<file path="config.mk">
export PLATFORM = asap7
export DESIGN_NAME = sat_down_ctr
export DESIGN_NICKNAME = d
export VERILOG_FILES = /design/src/rtl/sat_down_ctr.sv
export SDC_FILE = /design/constraint.sdc
export NUM_CORES = 1
export LEC_CHECK = 0
export ABC_CLOCK_PERIOD_IN_PS = 300
export BUFFER_PORTS_ARGS = -buffer_cell BUFx4_ASAP7_75t_R
export CAP_MARGIN = 5
export CORE_UTILIZATION = 30
export CORNER = WC
export CTS_CLUSTER_SIZE = 14
export DETAILED_ROUTE_END_ITERATION = 6
export REMOVE_ABC_BUFFERS = 1
export SYNTH_ARGS = -nofsm -noshare
export SYNTH_HDL_FRONTEND = slang
export SYNTH_SLANG_ARGS = --single-unit
</file>
<file path="constraint.sdc">
# times in ps, capacitances in fF
create_clock -name clk -period 300 [get_ports clk]
set_input_delay 45 -clock clk [delete_from_list [all_inputs] [get_ports clk]]
set_output_delay 45 -clock clk [all_outputs]
set_load 5 [all_outputs]
</file>
<file path="src/rtl/sat_down_ctr.sv">
// Saturating down-counter with one-cycle expiry pulse and sticky illegal-load flag.
//
// Counts from MAX down to 0 and holds at 0. Reset or ctr_rst reloads MAX.
// A 2-bit FULL/RUN/EMPTY state register tracks the count region and always
// agrees with out.
//
// Ports:
//   clk      in   rising-edge clock
//   rst      in   synchronous active-high reset
//   ctr_rst  in   synchronous reload to MAX, clears err
//   en       in   decrement enable
//   ld       in   load ld_val this cycle
//   ld_val   in   [WIDTH] value to load (legal when <= MAX)
//   out      out  [WIDTH] current count (registered)
//   zero     out  combinational (out == 0)
//   done     out  registered pulse, one cycle after a decrement from 1 to 0
//   err      out  registered sticky illegal-load flag

// Plain synchronous-reset register cell; every flop of the counter uses it.
module sat_down_ctr_dff #(
    parameter int unsigned       WIDTH   = 1,
    parameter logic [WIDTH-1:0]  RST_VAL = '0
) (
    input  logic             clk,
    input  logic             rst,
    input  logic [WIDTH-1:0] d,
    output logic [WIDTH-1:0] q
);

    always_ff @(posedge clk) begin
        if (rst) q <= RST_VAL;
        else     q <= d;
    end

endmodule

module sat_down_ctr #(
    parameter int unsigned WIDTH = 3,
    parameter int unsigned MAX   = 5
) (
    input  logic             clk,
    input  logic             rst,
    input  logic             ctr_rst,
    input  logic             en,
    input  logic             ld,
    input  logic [WIDTH-1:0] ld_val,
    output logic [WIDTH-1:0] out,
    output logic             zero,
    output logic             done,
    output logic             err
);

    localparam logic [WIDTH-1:0] MAX_V = WIDTH'(MAX);
    localparam logic [WIDTH-1:0] ONE_V = WIDTH'(1);

    typedef enum logic [1:0] {
        FULL  = 2'd0,
        RUN   = 2'd1,
        EMPTY = 2'd2
    } state_t;

    state_t           st_q;
    state_t           st_n;
    logic [1:0]       st_raw;
    logic [WIDTH-1:0] out_q;
    logic [WIDTH-1:0] out_n;
    logic             done_q;
    logic             done_n;
    logic             err_q;
    logic             err_n;

    // Region of the count space a given value falls into.
    function automatic state_t classify(input logic [WIDTH-1:0] v);
        if (v == '0)         return EMPTY;
        else if (v == MAX_V) return FULL;
        else                 return RUN;
    endfunction

    // State register and datapath flops; rst dominates inside the cell.
    sat_down_ctr_dff #(.WIDTH(2), .RST_VAL(2'(FULL))) u_state (
        .clk (clk), .rst (rst), .d (2'(st_n)), .q (st_raw)
    );

    sat_down_ctr_dff #(.WIDTH(WIDTH), .RST_VAL(MAX_V)) u_out (
        .clk (clk), .rst (rst), .d (out_n), .q (out_q)
    );

    sat_down_ctr_dff #(.WIDTH(1), .RST_VAL(1'b0)) u_done (
        .clk (clk), .rst (rst), .d (done_n), .q (done_q)
    );

    sat_down_ctr_dff #(.WIDTH(1), .RST_VAL(1'b0)) u_err (
        .clk (clk), .rst (rst), .d (err_n), .q (err_q)
    );

    assign st_q = state_t'(st_raw);

    // Next-state and next-output logic: ctr_rst > ld > en > hold.
    always_comb begin
        st_n   = st_q;
        out_n  = out_q;
        done_n = 1'b0;
        err_n  = err_q;

        if (ctr_rst) begin
            st_n  = FULL;
            out_n = MAX_V;
            err_n = 1'b0;
        end else if (ld) begin
            // Illegal values leave the count untouched and only flag err.
            if (ld_val <= MAX_V) begin
                out_n = ld_val;
                st_n  = classify(ld_val);
            end else begin
                err_n = 1'b1;
            end
        end else if (en) begin
            case (st_q)
                FULL, RUN: begin
                    out_n = out_q - ONE_V;
                    if (out_q == ONE_V) begin
                        st_n   = EMPTY;
                        done_n = 1'b1;
                    end else begin
                        st_n   = RUN;
                    end
                end
                EMPTY:   st_n = EMPTY;
                default: st_n = classify(out_q);
            endcase
        end
    end

    assign out  = out_q;
    assign done = done_q;
    assign err  = err_q;
    assign zero = (out_q == '0);

endmodule

</file>
==> results.json, run 1 <==
{
  "initialDrtViolationCount": 7,
  "grt_pass1_vias": 628,
  "multi_input_area_um2": 4.49,
  "yosysUniqueCellTypes": 31,
  "maxCapViolations": 0,
  "r2r_slack_ps": -9,
  "gr-total-overflow": 0,
  "total_power_uw": 61.6,
  "fin_area_um2": 11.4,
  "hold_depth": 3,
  "io_pins": 14,
  "route.m4.wl_um": 12,
  "layout_common_cells": "BUFx2, BUFx4, INVx1, DFFHQNx1, BUFx3",
  "cp_slowest_cell": "DFFHQNx1",
  "r2r_end": "u_state.q[1]",
  "peakVddDrop_mv": 2.77,
  "route.detailed.wl_per_inst_um": 1.19,
  "violations": "negative setup slack",
  "cp-end-kind": "flop",
  "nFillCells": 151,
  "cts-htree-levels": 1,
  "cts_made_buffers": 3,
  "rows": 19,
  "ctsHoldBuffers": 0,
  "r2r-start": "u_out.q[0]",
  "routabilityCongestion": 0.479,
  "worstPathMaxFanout": 2,
  "endpoint": "u_state.q[1]",
  "clkTransAtPathRegs_ps": 24,
  "worstHoldPathType": "in2reg",
  "clockBufferDepth": 2,
  "start_util_pct": 30.8,
  "layout.nets": 100,
  "die_x_um": 7.22,
  "drt_pass1_iterations": 2,
  "area_growth_pct": 39.8,
  "wl_m3_um": 70,
  "clock_latency_ps": 55,
  "finalHoldViolCount": 0,
  "clock_sinks": 7,
  "placed_cell_area_um2": 10.2,
  "crit_chain": "BUFx3 > XOR2x2 > AND4x2 > OR4x1 > OA211x2",
  "tightest_slew_ps": 71.1,
  "regArea_um2": 2.04,
  "slowest_delay_ps": 84,
  "cts_root_buffer": "BUFx2",
  "num_antenna_cells": 0,
  "synth_warnings": 1,
  "syn_area_um2": 8.18,
  "ant_nets": 0,
  "vias": 669,
  "routed_via_density": 5.19,
  "grt_max_degree": 8,
  "power_density_nw_per_um2": 5390,
  "cts_tree": "done",
  "yosys_register_bits": 7,
  "wirelength_um": 153,
  "critPathKind": "reg2reg",
  "portBuffers": 13,
  "wl_m2_um": 61,
  "ys_seq_area_share_pct": 25.0,
  "slew_headroom_pct": 77.8,
  "cp-start-kind": "flop",
  "core_area_um2": 26.6,
  "min_period_over_period_pct": 103,
  "rsz0062_at_grt": "yes",
  "hold_start": "ctr_rst",
  "finalMaxSlewViolations": 0,
  "crit_arrival_ps": 357,
  "hpwlAfterDp_um": 123,
  "setup_slack_ps": -8.70,
  "avgSynthCellArea_um2": 0.126,
  "r2r_cells": 5,
  "clock.fmax_mhz": 3240,
  "die_h_um": 7.22,
  "drc": 0,
  "setup_violations": 2,
  "fin_skew_ps": 3.51,
  "fin_util_pct": 43.0,
  "drive_gt1_share_pct": 57.1,
  "netlist_instances": 65,
  "final_common_cell": "BUFx2",
  "period_needed_ps": 309,
  "critPathRequiredTime_ps": 348,
  "status": "finished, violations left",
  "dieArea_um2": 52.1,
  "grt_usage_pct": 4.01,
  "crit_start": "u_out.q[0]",
  "p_leak_nw": 160,
  "grt_pass1_wl_um": 254
}
per-stage QoR:
stage                     hold WS (ps)  setup slack (ps)  setup TNS (ps)  instances
final                             54.8             -8.70           -16.5        129
after global routing              55.3             -15.7           -37.4        129
after CTS                         53.3             -6.34           -22.9        128
after detailed placement           102             -6.29           -6.29        118
after global placement             101             -2.11           -2.11        118
after floorplan                   63.4             -23.0           -62.2         58
worst min path at each step:
stage / slack (ps) / end
floorplan: 63 / u_out.q[1]
global placement: 101 / u_err.q
detailed placement: 102 / u_err.q
CTS: 53 / u_err.q
global route: 55 / u_err.q
finish: 55 / u_err.q
routing by layer:
layer / part of all wire [%] / global-route usage, % / vias up
M1: - / - / 277
M2: 40 / 8.38 / 350
M3: 46 / 7.39 / 34
M4: 7.8 / 1.07 / 8
M5: 5.2 / 2.93 / 0
M6: 0 / 0 / 0
M7: 0 / 0 / -
state kept, by name, summed over array words and instances (netlist names):
signal and count:
u_done.q 1, u_err.q 1, u_state.q 2, u_out.q 3
cells by family (layout without fill, tap and decap cells):
| logic type | Yosys count | after routing | share of synthesized area (%) |
|---|---|---|---|
| AOI/OAI and AO/OA | 17 | 17 | 24.2 |
| xor gates and xnor gates | 2 | 2 | 3.92 |
| buffers and inverters | 17 | 43 | 20.1 |
| DFF | 7 | 7 | 25.0 |
| and+or+nand+nor | 22 | 22 | 26.7 |
repair_timing:
item                                    in CTS  in global routing
gates cloned                                 0                  0
endpoints found under the setup margin       5                  7
setup buffers                                6                  1
resized for setup                            4                 10
cell usage after synthesis:
library cell  instances  area (um^2)
AND5x1                1        0.117
NAND2x2               1        0.146
AO21x1                3        0.262
XOR2x2                2        0.321
AO32x1                1        0.117
INVx5                 1        0.102
OA211x2               4        0.467
NAND2x1               2        0.175
AND2x2                1       0.0875
AO221x1               1        0.146
OR2x2                 2        0.175
AND4x1                1        0.102
AO21x2                1        0.102
OAI22x1               2        0.292
OR3x1                 3        0.262
BUFx8                 1        0.175
AND3x1                4        0.350
OA21x2                3        0.306
NAND3x1               1        0.160
DFFHQNx1              7         2.04
INVx1                 8        0.350
AOI21x1               1        0.117
AND4x2                1        0.117
AOI211x1              1        0.175
INVx2                 1       0.0583
BUFx6f                2        0.292
OR5x2                 1        0.131
BUFx2                 2        0.146
BUFx12f               2        0.525
OR4x1                 1        0.102
NOR2x1                3        0.262
layout make-up:
| class | instances | share of cell area [%] |
|---|---|---|
| Clock buffer | 4 | 2.55 |
| Inverter | 10 | 4.59 |
| Multi-Input combinational cell | 41 | 39.3 |
| Sequential cell | 7 | 17.9 |
| Tap cell | 38 | 9.69 |
| Timing Repair Buffer | 29 | 26.0 |
critical path, delay by kind of cell, from the launching register on:
kind / cells / cell delay [ps]
flops: 1 / 84
simple gates: 2 / 83
compound gates: 1 / 54
buf+inv: 1 / 40
xor+xnor: 1 / 40
where the power goes:
part	switching (mW)	internal, mW	leakage, nW
logic	0.00855	0.0108	136
clock network	0.00812	0.0104	3.77
registers	0.000635	0.0229	19.7
total	0.0173	0.0441	160
No activity file was read; power rests on OpenSTA's default activity.
==> run 2, diff against run 1 <==
--- a/config.mk
+++ b/config.mk
@@ -8,6 +8,8 @@
 export ABC_CLOCK_PERIOD_IN_PS = 300
 export BUFFER_PORTS_ARGS = -buffer_cell BUFx4_ASAP7_75t_R
 export CAP_MARGIN = 5
+export CORE_ASPECT_RATIO = 0.8
+export CORE_MARGIN = 1
 export CORE_UTILIZATION = 30
 export CORNER = WC
 export CTS_CLUSTER_SIZE = 14
==> results.json, run 2 (synthesized netlist as in run 1, its figures left out) <==
{
  "fin_skew_ps": 3.84,
  "io_pins": 14,
  "slowest_delay_ps": 91,
  "period_needed_ps": 304,
  "area_growth_pct": 41.0,
  "die_h_um": 6.67,
  "critPathKind": "reg2reg",
  "clock.fmax_mhz": 3290,
  "drive_gt1_share_pct": 59.1,
  "critPathRequiredTime_ps": 355,
  "clock_sinks": 7,
  "layout_common_cells": "BUFx2, BUFx4, INVx1, BUFx6f, DFFHQNx1",
  "power_density_nw_per_um2": 5430,
  "cp_slowest_cell": "DFFHQNx1",
  "drc": 0,
  "tightest_slew_ps": 65.6,
  "start_util_pct": 30.8,
  "violations": "negative setup slack",
  "grt_pass1_wl_um": 287,
  "crit_arrival_ps": 359,
  "switchingPower_uw": 18.1,
  "status": "finished, violations left",
  "setup_slack_ps": -3.95,
  "setup_tns_ps": -9.08,
  "grt_max_degree": 8,
  "switching_share_pct": 28.8,
  "slew_headroom_pct": 79.5,
  "p_int_uw": 44.4,
  "clockBufferDepth": 2,
  "cts-htree-levels": 1,
  "num_antenna_cells": 0,
  "placed_cell_area_um2": 10.3,
  "peakVddDrop_mv": 2.42,
  "seqPwrFrac_pct": 37.6,
  "dieArea_um2": 52.3,
  "cp-end-kind": "flop",
  "highest_layer": "M5",
  "drt_pass1_iterations": 2,
  "rows": 17,
  "initialDrtViolationCount": 7,
  "cts_made_buffers": 3,
  "grt_pass1_vias": 676,
  "wl_m3_um": 73,
  "fin_cells": 127,
  "core_area_um2": 26.5,
  "route.m4.wl_um": 15,
  "dp_cells": 116,
  "wirelength_um": 170,
  "vias": 669,
  "largest-register": "u_out.q",
  "grt_usage_pct": 4.46,
  "worstHoldPathType": "in2reg",
  "setup_violations": 3,
  "crit_chain": "BUFx3 > OR5x2 > OA211x2 > AO21x1",
  "rsz0062_at_grt": "yes",
  "clkTransAtPathRegs_ps": 26,
  "layout.nets": 102,
  "ctsHoldBuffers": 0,
  "finalHoldViolCount": 0,
  "whs_ps": 52.5,
  "p_leak_nw": 168,
  "clock_latency_ps": 56,
  "hpwlAfterDp_um": 130,
  "worstPathMaxFanout": 3,
  "pre_cts_ws_ps": -6.44,
  "largest_register_ffs": 3,
  "cts_tree": "done",
  "routabilityCongestion": 0.457,
  "cts_root_buffer": "BUFx2",
  "fin_area_um2": 11.5,
  "portBuffers": 13,
  "min_period_over_period_pct": 101,
  "total_power_uw": 62.6,
  "finalMaxSlewViolations": 0,
  "die_x_um": 7.84,
  "comb_power_share_pct": 31.9,
  "wl_m2_um": 74,
  "ant_nets": 0,
  "fin_util_pct": 43.5,
  "route.detailed.wl_per_inst_um": 1.34,
  "gr-total-overflow": 0,
  "clkPwrFrac_pct": 30.5,
  "top_regs": "u_out.q x3, u_state.q x2",
  "maxCapViolations": 0,
  "routed_via_density": 5.27,
  "nFillCells": 159,
  "cp-start-kind": "flop"
}
run 2: cell types whose count changed in the layout (fill, tap and decap cells not counted):
cell | before | now
BUFx6f | 4 | 7
BUFx12f | 1 | 0
AND3x1 | 4 | 3
BUFx4 | 10 | 11
AND3x2 | 0 | 1
BUFx2 | 12 | 11
run 2: worst max-delay path: cells and delay by family (launching register included):
kind            cells  cell delay [ps]
compound gates      2               92
simple gates        1               83
flops               1               91
buf+inv             1               37
run 2: final timing paths:
check	endpoint	depth (start not counted)	slack [ps]	startpoint
worst max register to register	u_out.q[2]	4	-4	u_out.q[2]
worst min-delay path	u_err.q	3	52	ctr_rst
worst min register to register	u_err.q	2	102	u_err.q
worst max-delay path	u_out.q[2]	4	-4	u_out.q[2]
run 2: metal layers:
layer | up-vias | track usage [%]
M7 | - | 0
M6 | 0 | 0
M5 | 0 | 2.07
M4 | 7 | 1.95
M3 | 34 | 7.72
M2 | 347 | 10.3
M1 | 281 | -
run 2: layout make-up:
class	count	area [um^2]	share of cell area, %
Clock buffer	4	0.292	2.53
Inverter	10	0.525	4.55
Multi-Input combinational cell	41	4.51	39.1
Sequential cell	7	2.04	17.7
Tap cell	34	0.991	8.60
Timing Repair Buffer	31	3.18	27.6
run 2: power by group through the flow:
| stage | Sequential, mW | Clock (mW) | Combinational [mW] |
|---|---|---|---|
| 2_1_floorplan | 0.0248 | 0 | 0.00979 |
| 3_3_place_gp | 0.0244 | 0 | 0.0174 |
| 3_5_place_dp | 0.0244 | 0 | 0.0174 |
| 4_1_cts | 0.0235 | 0.0186 | 0.0191 |
| 5_1_grt | 0.0236 | 0.0198 | 0.0208 |
| 6_report | 0.0235 | 0.0191 | 0.0200 |
run 2: timing repair:
item / CTS / global route
pin swaps: 4 / 8
setup buffers: 6 / 1
gates resized for setup: 9 / 7
endpoints found under the setup margin: 4 / 6
